`config.mk`:
```
export PLATFORM = ihp-sg13g2
export DESIGN_NAME = dmem_arbiter
export DESIGN_NICKNAME = d
export VERILOG_FILES = /design/src/rtl/dmem_arbiter.sv
export SDC_FILE = /design/constraint.sdc
export NUM_CORES = 1
export LEC_CHECK = 0
export ABC_CLOCK_PERIOD_IN_PS = 2500
export BUFFER_PORTS_ARGS = -buffer_cell sg13g2_buf_2
export CAP_MARGIN = 20
export CORE_ASPECT_RATIO = 1.2
export CORE_UTILIZATION = 30
export DETAILED_ROUTE_END_ITERATION = 8
export HOLD_SLACK_MARGIN = 0.12
export PLACE_DENSITY = 0.76
export SETUP_SLACK_MARGIN = 0.15
export SYNTH_ARGS = -nofsm -noshare
export SYNTH_HDL_FRONTEND = slang
export SYNTH_SLANG_ARGS = --single-unit
```
`constraint.sdc`:
```
create_clock -name clk -period 2.5 [get_ports clk]
set_input_delay 0.125 -clock clk [delete_from_list [all_inputs] [get_ports clk]]
set_output_delay 0.125 -clock clk [all_outputs]
set_load 0.03 [all_outputs]
```
`src/rtl/dmem_arbiter.sv`:
```
// dmem_arbiter: shares the single-port data memory between the core and an
// external master. The core normally wins. The external master wins when the
// core is idle, after MAX_WAIT lost cycles, or while a lock is held. A lock
// holds for at most MAX_BURST consecutive grants.
module dmem_arbiter #(
    parameter int ADDR_W    = 32,
    parameter int DATA_W    = 32,
    parameter int MAX_WAIT  = 3,
    parameter int MAX_BURST = 4
) (
    input  logic              clk,
    input  logic              reset,
    input  logic              c_req,
    input  logic              c_we,
    input  logic [ADDR_W-1:0] c_addr,
    input  logic [DATA_W-1:0] c_wdata,
    output logic [DATA_W-1:0] c_rdata,
    output logic              c_stall,
    input  logic              e_req,
    input  logic              e_we,
    input  logic              e_lock,
    input  logic [ADDR_W-1:0] e_addr,
    input  logic [DATA_W-1:0] e_wdata,
    output logic              e_gnt,
    output logic [DATA_W-1:0] e_rdata,
    output logic              e_rvalid,
    output logic              m_we,
    output logic [ADDR_W-1:0] m_addr,
    output logic [DATA_W-1:0] m_wdata,
    input  logic [DATA_W-1:0] m_rdata
);

    localparam int WW = $clog2(MAX_WAIT + 1);
    localparam int BW = $clog2(MAX_BURST + 1);
    localparam logic [WW-1:0] WAIT_MAX  = WW'(MAX_WAIT);
    localparam logic [BW-1:0] BURST_MAX = BW'(MAX_BURST);

    logic [WW-1:0]     wait_cnt_q, wait_cnt_d;
    logic [BW-1:0]     burst_cnt_q, burst_cnt_d;
    logic              lock_q, lock_d;
    logic [DATA_W-1:0] e_rdata_q, e_rdata_d;
    logic              e_rvalid_q, e_rvalid_d;
    logic              locked;
    logic              e_rd_gnt;

    // Grant decision and memory port mux; reset blocks any grant or write.
    always_comb begin
        locked  = lock_q & (burst_cnt_q < BURST_MAX);
        e_gnt   = ~reset & e_req & (~c_req | (wait_cnt_q == WAIT_MAX) | locked);
        c_stall = c_req & e_gnt;
        c_rdata = m_rdata;
        if (e_gnt) begin
            m_addr  = e_addr;
            m_wdata = e_wdata;
            m_we    = e_we;
        end else begin
            m_addr  = c_addr;
            m_wdata = c_wdata;
            m_we    = ~reset & c_req & c_we;
        end
    end

    // Next-state: starvation counter, burst counter, lock and external read capture.
    always_comb begin
        e_rd_gnt = e_gnt & ~e_we;

        wait_cnt_d = wait_cnt_q;
        if (e_gnt | ~e_req) begin
            wait_cnt_d = '0;
        end else if (c_req && (wait_cnt_q != WAIT_MAX)) begin
            wait_cnt_d = wait_cnt_q + WW'(1);
        end

        burst_cnt_d = '0;
        if (e_gnt) begin
            burst_cnt_d = (burst_cnt_q == BURST_MAX) ? burst_cnt_q : burst_cnt_q + BW'(1);
        end

        lock_d     = e_gnt & e_lock;
        e_rvalid_d = e_rd_gnt;
        e_rdata_d  = e_rd_gnt ? m_rdata : e_rdata_q;
    end

    // State registers with synchronous reset.
    always_ff @(posedge clk) begin
        if (reset) begin
            wait_cnt_q  <= '0;
            burst_cnt_q <= '0;
            lock_q      <= 1'b0;
            e_rdata_q   <= '0;
            e_rvalid_q  <= 1'b0;
        end else begin
            wait_cnt_q  <= wait_cnt_d;
            burst_cnt_q <= burst_cnt_d;
            lock_q      <= lock_d;
            e_rdata_q   <= e_rdata_d;
            e_rvalid_q  <= e_rvalid_d;
        end
    end

    assign e_rdata  = e_rdata_q;
    assign e_rvalid = e_rvalid_q;

endmodule
```
Word level (Yosys, flattened, before mapping)
Index checks and enable logic that the tools add are counted.
Storage, ports and cells
  memory bits (writable): 0
  flip-flop bits (word level): 39
  output and inout port bits: 132
  memory bits (read-only): 0
  memories: 0
  bits of input ports: 167
  latch bits: 0
  logic and storage cells: 33
Cells by class
  bitwise logic cells: 16
  equality and inequality tests: 3
  divide/modulo/power cells: 0
  $mul: 0
  muxes and demuxes: 3
  shift-type cells: 0
  reductions and logical operators: 3
  $add $sub $neg: 2
  magnitude comparators: 1
Operators with widths (count)
  2-to-1 mux 32 bit: 2
  AND 1 bit: 8
  inverter 1 bit: 5
  OR reduction 2 bit: 2
  adder 3 x 1 -> 3 bit (second input constant): 1
  == test 3 bit (second input constant): 1
  less-than comparator 3 bit (second input constant): 1
  bitwise OR 1 bit: 3
  adder 2 x 1 -> 2 bit (second input constant): 1
  == test 2 bit (second input constant): 1
  != test 2 bit (second input constant): 1
  logical AND 1 bit: 1
  2-to-1 mux 1 bit: 1

Logic depth before layout (Yosys ltp)
Gate-level depths: netlist of the first run.
  depth after elaboration: 6
  mapped depth: 8
  mapped depth without buffers: 5

Least setup slack after synthesis of the first run
No wires, ideal clock.
  path kind: register to output
  start point: reg burst_cnt_q[2]
  end point: out m_addr[10]
  data required time: 2.375 ns
  buffers on the path: 3
  stages on the path, launching flop included: 9
  setup slack: 1.386 ns
  arrival time: 0.989 ns
  cell sequence: dfrbpq_1 -> nand2b_2 -> nand3_1 -> buf_2 -> nand2b_2 -> inv_4 -> buf_16 -> buf_16 -> mux2_1
Between the ends
  word-level cells in the longest chain between the ends: 5
Ends and longest elaborated chain
  start, declared: line 39  | logic [BW-1:0] burst_cnt_q, burst_cnt_d;
  start signal, assigned: line 94  | burst_cnt_q <= burst_cnt_d;
  less-than comparator 3 bit: line 48  | locked = lock_q & (burst_cnt_q < BURST_MAX);
  AND 1 bit: line 48
  bitwise OR 1 bit: line 49  | e_gnt = ~reset & e_req & (~c_req | (wait_cnt_q == WAIT_MAX) | locked);
  AND 1 bit: line 49
  via e_gnt: line 24  | output logic e_gnt,
  2-to-1 mux 32 bit: line 52  | if (e_gnt) begin
  end, declared: line 28  | output logic [ADDR_W-1:0] m_addr,
The timed path passes the listed nets, and every way through them passes these cells.

Worst setup path after layout of the first run
  start point: in e_req
  end point: out m_wdata[13]
Between the ends
  word-level cells in the longest chain between the ends: 3
Ends and longest elaborated chain
  start, declared: line 19  | input logic e_req,
  AND 1 bit (2 in series): line 49
  2-to-1 mux 32 bit: line 52
  end, declared: line 29  | output logic [DATA_W-1:0] m_wdata,
Every way passes these cells.

==> results of run 1 <==
==> state kept, by name, indices dropped and copies added, names as in the netlist <==
name	count
burst_cnt_q	3
e_rdata	32
e_rvalid	1
lock_q	1
wait_cnt_q	2
==> power breakdown <==
group	switching (W)	internal [W]	total, W
clock network	0.000143	0.000133	0.000276
registers	0.00000691	0.000867	0.000874
logic	0.000252	0.000219	0.000472
==> timing repair <==
action / in CTS / in global routing
resized for setup: 0 / 0
endpoints found under the hold margin: 36 / 0
hold buffers: 37 / 0
==> area by class of cell <==
type                       instances  share of cell area, %
clock buffer                       9                   1.60
inverter                           3                  0.267
timing repair buffer             367                   43.3
sequential                        39                   23.4
clock inverter                     1                 0.0666
tie                               39                   3.47
multi-input combinational        184                   27.9
==> stage by stage <==
stage          power, W  util [%]  area, µm²  setup WS [ns]
2_1_floorplan   0.00113         -       5140           1.39
3_3_place_gp    0.00131      47.2       7430           1.05
3_5_place_dp    0.00132      47.2       7430          0.976
4_1_cts         0.00163      51.9       8170          0.616
5_1_grt         0.00169      51.9       8170          0.530
6_report        0.00162      51.9       8170          0.607
==> worst min-delay path by stage <==
stage | to | start | depth (start not counted) | slack, ns
6_report | wait_cnt_q[0] | reset | 3 | 0.15
4_1_cts | wait_cnt_q[0] | reset | 3 | 0.15
3_3_place_gp | e_rvalid | e_we | 2 | 0.28
2_1_floorplan | e_rvalid | e_we | 1 | 0.18
5_1_grt | wait_cnt_q[0] | reset | 3 | 0.15
3_5_place_dp | lock_q | e_lock | 2 | 0.28
==> logic make-up after synthesis <==
logic type             count (synthesis)
flip-flops                            39
multiplexers                          65
XOR/XNOR                               3
buffers and inverters                 61
AO/OA/AOI/OAI                         64
other                                  1
AND/OR/NAND/NOR                       52
==> cell usage in the layout (no fill, tap or decap), types with 2 or more instances in the layout <==
cell type,instances
a21oi_1,32
buf_1,32
buf_2,298
buf_4,9
dfrbpq_1,39
dlygate4sd3_1,37
inv_1,3
mux2_1,65
nand2_1,3
nand2b_1,2
nand2b_2,2
nand3_1,33
nor2_1,4
nor2b_1,2
nor3_1,4
o21ai_1,32
tiehi,39
xnor2_1,2
==> worst max-delay path: cells and delay by family <==
kind          cells  cell delay (ns)
buf+inv           6             1.12
simple gates      2             0.30
mux               1             0.22
==> routing by layer <==
layer / vias to the layer above / GRT usage [%]
Metal3: 76 / 14.5
Metal5: - / 0
Metal1: 1686 / -
Metal2: 1526 / 23.4
Metal4: 0 / 0.173
==> flow_summary.toml, run 1 <==
[synth]
synth_warnings = 1
yosys.area.top_type_share_pct = 39.3
synthSimpleGateAreaFrac_pct = 9.74
yosysMostFrequentCell = "mux2_1"
seq_area_frac_synth_pct = 39.3
yosys.area.top_type = "dfrbpq_1"
synth_ff_type = "dfrbpq_1"
avgSynthCellArea_um2 = 17.1
netlist_area_um2 = 4860
synth_cell_types = 22
synth_area_leaders = "dfrbpq_1 (39%), mux2_1 (24%), buf_1 (7.3%)"
synth_xor_area_share_pct = 0.895
synthMuxAreaShare_pct = 24.2
synth_common_cells = "mux2_1 (65), buf_1 (49), dfrbpq_1 (39)"
synth_seq_cells = 39
synth_comb_area_leader = "multiplexers"
synth_cells = 285
synth_compound_area_share_pct = 11.9

[drt]
routed_via_density = 5.12
wl_metal2_um = 10200
routed_wl_um = 19000
drcViolationCount = 0
vias = 3288
drt_iter0_drc = 158
final_antenna_net_count = 0
wire_per_inst_um = 29.6
metal3WireLength_um = 8480
routed-wl-metal4_um = 318
dr.pass1.iters = 4
routed.top_layer = "Metal4"

[sta]
drv_slew = 0
rsz0062_at_grt = "false"
period_share_pct = 75.7
whs_ns = 0.154
period_needed_ns = 1.89
finalSetupViolCount = 0
hold_violations = 0
tns_ns = 0
clock_skew_ns = 0.00513
drv_fanout = 0
relSlewSlack_pct = 86.1
worst_pin_slew_ns = 0.348
fmax_mhz = 528

[critical_path]
critical-path-max-stage-delay_ns = 0.36
cp_max_fo = 8
crit_type = "in2out"
crit_chain = "dlygate4sd3_1 > buf_2 > nand2b_1 > nand2b_2 > inv_4 > buf_1 > buf_1 > mux2_1 > buf_2"
timing.rr.end = "e_rdata[0]"
worstSetupEndpointType = "primary output"
reg2reg_from = "burst_cnt_q[2]"
worstPathArrival_ns = 1.77
rr_worst_depth = 7
critPathRequiredTime_ns = 2.38
crit_end = "m_wdata[13]"
regToRegSetupSlack_ns = 1.18
crit_path_start_kind = "input port"
crit_path_top_delay_cell = "dlygate4sd3_1"
worstSetupStartpoint = "e_req"

[die]
tap_cells = 0
die_w_um = 151
die_h_um = 174
rows = 36
start_util_pct = 30.9
coreArea_um2 = 15700
die_area_um2 = 26400
num_io_pins = 299

[global_routing]
grt_max_degree = 9
grt_pass1_wl_um = 27000
first_global_vias = 3506
overflow = 0
grt_antenna_before_repair = 0
grt.total_usage_pct = 9.24

[clock_network]
clkLatencyLatePin_ns = 0.22
cts_buffers = 9
post_cts.repair.setup_buffers = 0
cts_htree_levels = 3
cts_tree = "done"
clockBufferDepth = 2
cts_root_buf = "buf_4"
clkTransAtPathRegs_ns = 0.04
cts.sinks = 39

[outcome]
outcome = "completed"

[cells_and_area]
regArea_um2 = 1910
area_growth_pct = 67.9
multiInputGateArea_um2 = 2280
antenna_cells = 0
drive_gt1_share_pct = 48.3
nFillCells = 878
final_nets = 810
stdcell_count = 642

[worst_hold_path]
holdCritPathClass = "in2reg"

[power]
power.leakage_nw = 540
ir_drop_mv = 2.55
p_per_area_nw_per_um2 = 199

[placed_design]
dp.cells = 595
dp_hpwl_um = 15700
portBuffers = 298
place.gp.congestion = 0.645

[flow_run]
max_cap_violations = 0
(Power assumes the default switching activity.)
==> inputs of run 2 (changes only) <==
--- a/config.mk
+++ b/config.mk
@@ -5,7 +5,7 @@
 export SDC_FILE = /design/constraint.sdc
 export NUM_CORES = 1
 export LEC_CHECK = 0
-export ABC_CLOCK_PERIOD_IN_PS = 2500
+export ABC_CLOCK_PERIOD_IN_PS = 1900
 export BUFFER_PORTS_ARGS = -buffer_cell sg13g2_buf_2
 export CAP_MARGIN = 20
 export CORE_ASPECT_RATIO = 1.2
==> constraint.sdc (replaced) <==
create_clock -name clk -period 1.9 [get_ports clk]
set_input_delay 0.095 -clock clk [delete_from_list [all_inputs] [get_ports clk]]
set_output_delay 0.095 -clock clk [all_outputs]
set_load 0.03 [all_outputs]
==> run 2 against run 1 <==
Effect of this change:
- count of clock-buffer cells in the layout is the same
- register-to-register slack got worse by 0.79 ns
- core utilization is 0.46 points higher
- combinational power rose by 32%
- final area increased by 0.89%
- critical path depth unchanged
- sequential share of layout area shrank 0.21 points
==> flow_summary.toml, run 2 (synthesis gave the netlist of run 1 again) <==
[outcome]
outcome = "completed"

[die]
die_area_um2 = 26400
coreArea_um2 = 15700
tap_cells = 0
die_w_um = 151
num_io_pins = 299
rows = 36
die_h_um = 174
start_util_pct = 30.9

[sta]
worst_pin_slew_ns = 0.229
finalSetupViolCount = 0
relSlewSlack_pct = 90.9
period_needed_ns = 1.64
hold_violations = 0
tns_ns = 0
rsz0062_at_grt = "false"
drv_fanout = 0
drv_slew = 0
fmax_mhz = 609
clock_skew_ns = 0.00529
period_share_pct = 86.4

[power]
ir_drop_mv = 2.60
power.leakage_nw = 536
p_int_w = 0.00161
p_per_area_nw_per_um2 = 261
sw_frac_of_total_pct = 25.1
combPwrFrac_pct = 29.0
switchingPower_w = 0.000539
clockPowerShare_pct = 17.4
seq_power_share_pct = 53.5

[critical_path]
reg2reg_from = "burst_cnt_q[2]"
path_common_cell = "buf_2"
rr_worst_depth = 8
timing.rr.end = "e_rdata[18]"
crit_chain = "dlygate4sd3_1 > buf_2 > nand3_1 > nand2b_2 > inv_4 > buf_1 > buf_2 > mux2_1 > buf_2"
worstSetupEndpointType = "primary output"
worstPathArrival_ns = 1.55
worstSetupStartpoint = "c_req"
critical-path-max-stage-delay_ns = 0.38
regToRegSetupSlack_ns = 0.39
crit_path_top_delay_cell = "dlygate4sd3_1"
cp_max_fo = 8
crit_type = "in2out"
crit_path_start_kind = "input port"
critPathRequiredTime_ns = 1.80

[cells_and_area]
area_growth_pct = 69.4
final_nets = 815
final_common_cell = "buf_2"
largest_reg_flops = 32
drive_gt1_share_pct = 48.7
final_cell_mix = "buf_2 (303), mux2_1 (65), dlygate4sd3_1 (40)"
utilization_pct = 52.4
antenna_cells = 0

[clock_network]
cts_root_buf = "buf_4"
cts_buffers = 9
cts.sinks = 39
cts_tree = "done"
cts_htree_levels = 3
clockBufferDepth = 2
clkLatencyLatePin_ns = 0.22
clkTransAtPathRegs_ns = 0.04

[worst_hold_path]
holdCritStartpoint = "reset"
holdCritPathClass = "in2reg"
hold_depth = 3
hold_end = "e_rdata[12]"

[global_routing]
grt_max_degree = 9
first_global_vias = 3586
grt_antenna_before_repair = 0
overflow = 0
grt.total_usage_pct = 9.20
grt_pass1_wl_um = 26900

[drt]
vias = 3258
routed_wl_um = 18800
final_antenna_net_count = 0
drcViolationCount = 0
routed_via_density = 5.04
dr.pass1.iters = 4
wire_per_inst_um = 29.1
drt_iter0_drc = 251

[placed_design]
dp_hpwl_um = 15700
portBuffers = 298
place.gp.congestion = 0.638

[flow_run]
max_cap_violations = 0
==> run 2: changes by cell type in the layout (fill, tap and decap cells not counted), sizes merged <==
| cell | change |
|---|---|
| dlygate4sd3 | +3 |
| buf | +2 |
==> run 2: power groups by stage <==
stage | clock network [W] | logic, W | registers (W)
5_1_grt | 0.000418 | 0.000658 | 0.00115
3_5_place_dp | 0 | 0.000568 | 0.00116
6_report | 0.000375 | 0.000624 | 0.00115
3_3_place_gp | 0 | 0.000559 | 0.00116
4_1_cts | 0.000385 | 0.000619 | 0.00115
2_1_floorplan | 0 | 0.000309 | 0.00118
==> run 2: how the worst max path moves through the flow <==
stage | end | slack [ns] | cells after the start
global placement | m_addr[21] | 0.44 | 8
finish | m_addr[24] | 0.26 | 9
detailed placement | m_addr[24] | 0.35 | 8
global route | m_wdata[2] | 0.16 | 8
CTS | m_addr[30] | 0.22 | 9
floorplan | m_addr[10] | 0.82 | 8
==> run 2: layout make-up <==
class	count	area (µm²)
Timing Repair Buffer	372	3610
Multi-Input combinational cell	184	2280
Sequential cell	39	1910
Inverter	3	21.8
Fill cell	883	7500
Clock inverter	1	5.44
Tie cell	39	283
Clock buffer	9	131
==> run 2: layer usage <==
metal | vias to the layer above | GRT usage (%) | wire [µm]
Metal5 | - | 0 | 0
Metal4 | 0 | 0.121 | 247
Metal3 | 47 | 14.3 | 8220
Metal2 | 1518 | 23.5 | 10300
Metal1 | 1693 | - | -
==> run 2: metrics by stage <==
step                instance area, µm²  std cells  setup slack (ns)  hold slack (ns)  total power (W)
detailed placement                7440        596             0.350            0.252          0.00173
floorplan                         5140        323             0.816            0.151          0.00149
CTS                               8240        647             0.218            0.188          0.00215
finish                            8240        647             0.259            0.191          0.00215
global route                      8240        647             0.159            0.204          0.00223
global placement                  7440        596             0.441            0.248          0.00172
==> run 2: worst max-delay path, delay by kind of cell <==
family        cells  cell delay (ns)
buf+inv           6             1.08
simple gates      2             0.19
mux               1             0.19
==> run 2: repair_timing <==
| action | in CTS | in global routing |
|---|---|---|
| setup endpoints to repair | 22 | 19 |
| pin swaps | 1 | 0 |
| setup buffers | 1 | 0 |
| hold buffers | 40 | 0 |
| hold endpoints to repair | 36 | 0 |
| gates resized for setup | 1 | 3 |
==> inputs of run 3 (changes only) <==
--- a/config.mk
+++ b/config.mk
@@ -13,6 +13,7 @@
 export DETAILED_ROUTE_END_ITERATION = 8
 export HOLD_SLACK_MARGIN = 0.12
 export PLACE_DENSITY = 0.76
+export REMOVE_ABC_BUFFERS = 1
 export SETUP_SLACK_MARGIN = 0.15
 export SYNTH_ARGS = -nofsm -noshare
 export SYNTH_HDL_FRONTEND = slang
==> run 3 against run 2 <==
Effect of this change:
- wire length grew 11%
- core utilization is essentially flat
- register-to-register slack gained 0.11 ns
- global-route usage grew 1.2 points
- flip-flop and latch count is the same
- sequential share of layout area is essentially flat
- clock power shrank 5.6%
- count of clock-buffer cells in the layout is the same
- largest power group unchanged
==> flow_summary.toml, run 3 (synthesis gave the netlist of run 1 again) <==
[outcome]
outcome = "completed"

[cells_and_area]
final_nets = 818
final_common_cell = "buf_2"
drive_gt1_share_pct = 48.6
final_cell_mix = "buf_2 (304), mux2_1 (65), dfrbpq_1 (39), tiehi (39), dlygate4sd3_1 (37)"
stdcell_area_um2 = 8240
nFillCells = 898
antenna_cells = 0
area_growth_pct = 69.3
largest_reg_flops = 32

[power]
power_w = 0.00214
p_per_area_nw_per_um2 = 259
combPwrFrac_pct = 29.6
switchingPower_w = 0.000528
power.leakage_nw = 535
seq_power_share_pct = 53.9
p_int_w = 0.00161
clockPowerShare_pct = 16.6
sw_frac_of_total_pct = 24.7
ir_drop_mv = 3.56

[critical_path]
crit_path_top_delay_cell = "dlygate4sd3_1"
timing.rr.end = "e_rdata[24]"
path_buf_inv = 6
crit_chain = "dlygate4sd3_1 > buf_2 > nand3_1 > nand2b_2 > inv_4 > buf_1 > buf_2 > mux2_1 > buf_2"
path_common_cell = "buf_2"
regToRegSetupSlack_ns = 0.50
cp_max_fo = 8
path_delay_family = "buffers and inverters"
critPathRequiredTime_ns = 1.80
crit_path_start_kind = "input port"
rr_worst_depth = 8
worstSetupEndpointType = "primary output"
crit_type = "in2out"
reg2reg_from = "burst_cnt_q[2]"
critical-path-max-stage-delay_ns = 0.36
worstPathArrival_ns = 1.56

[die]
num_io_pins = 299
die_area_um2 = 26400
coreArea_um2 = 15700
rows = 36
start_util_pct = 30.9
die_w_um = 151
die_h_um = 174
tap_cells = 0

[clock_network]
clockBufferDepth = 2
cts_tree = "done"
clkTransAtPathRegs_ns = 0.04
cts_buffers = 9
cts.sinks = 39
clkLatencyLatePin_ns = 0.23
cts_root_buf = "buf_4"
cts_htree_levels = 3

[placed_design]
placed_area_um2 = 7480
place.gp.congestion = 0.744
dp_slack_ns = 0.301
dp_hpwl_um = 17400
portBuffers = 298

[drt]
routed_via_density = 5.13
vias = 3332
drt_iter0_drc = 172
dr.pass1.iters = 4
routed_wl_um = 20900
drcViolationCount = 0
final_antenna_net_count = 0
wire_per_inst_um = 32.1

[global_routing]
first_global_vias = 3604
grt_max_degree = 9
grt_pass1_wl_um = 29700
grt.total_usage_pct = 10.4
overflow = 0
grt_antenna_before_repair = 0

[sta]
period_needed_ns = 1.65
finalSetupViolCount = 0
clock_skew_ns = 0.00541
drv_slew = 0
rsz0062_at_grt = "true"
drv_fanout = 0
relSlewSlack_pct = 86.6
whs_ns = 0.199
tns_ns = 0
worst_pin_slew_ns = 0.337
fmax_mhz = 605
period_share_pct = 87.0
fin_ws_ns = 0.246
hold_violations = 0

[worst_hold_path]
hold_end = "e_rdata[19]"
holdCritPathClass = "in2reg"
hold_depth = 3
holdCritStartpoint = "reset"

[flow_run]
max_cap_violations = 0
run 3: cell type report:
type	instances	area (µm²)	share of cell area, %
Timing Repair Buffer	375	3610	43.8
Multi-Input combinational cell	184	2280	27.6
Sequential cell	39	1910	23.2
Tie cell	39	283	3.44
Clock buffer	9	131	1.59
Inverter	3	21.8	0.264
Clock inverter	1	5.44	0.0661
run 3: power groups by stage:
stage | combinational, W | sequential (W) | clock, W
after global placement | 0.000566 | 0.00116 | 0
final | 0.000632 | 0.00115 | 0.000354
after detailed placement | 0.000575 | 0.00116 | 0
after floorplan | 0.000228 | 0.00118 | 0
after global routing | 0.000667 | 0.00115 | 0.000403
after CTS | 0.000622 | 0.00115 | 0.000369
run 3: timing repair:
action	4_1_cts	5_1_grt
cloned	0	0
setup buffers	1	0
endpoints found under the setup margin	24	19
hold endpoints to repair	36	0
gates resized for setup	1	3
pin swaps	1	0
hold buffers	37	0
run 3: metrics by stage:
stage,cells,utilization [%]
6_report,650,52.3
5_1_grt,650,52.3
4_1_cts,650,52.3
3_5_place_dp,602,47.5
3_3_place_gp,602,47.5
2_1_floorplan,265,-
run 3: worst max path at each step:
stage                              start     endpoint  slack, ns  cells past startpoint
final                              c_req    m_addr[6]       0.25                      9
after global placement    burst_cnt_q[2]  m_wdata[18]       0.40                      8
after floorplan           burst_cnt_q[2]    m_addr[0]       0.04                      5
after detailed placement  burst_cnt_q[2]  m_wdata[28]       0.30                      8
after global routing      burst_cnt_q[2]    m_addr[6]       0.14                      8
after CTS                 burst_cnt_q[2]    m_addr[6]       0.20                      8
run 3: routing by layer:
layer,wire length [µm],part of all wire [%],vias to the layer above,track usage [%]
Metal2,9360,45,1518,22.9
Metal3,11000,53,107,18.9
Metal1,-,-,1696,-
Metal4,480,2.3,11,0.294
Metal5,55,0.26,-,0.0264
run 3: worst reg2reg max path, stage by stage (launching register included):
cell      delay [ns]
dfrbpq_1        0.19
nand2b_2        0.13
nand3_1         0.06
buf_1           0.14
buf_1           0.17
buf_1           0.17
buf_1           0.19
nand3_1         0.12
a21oi_1         0.10
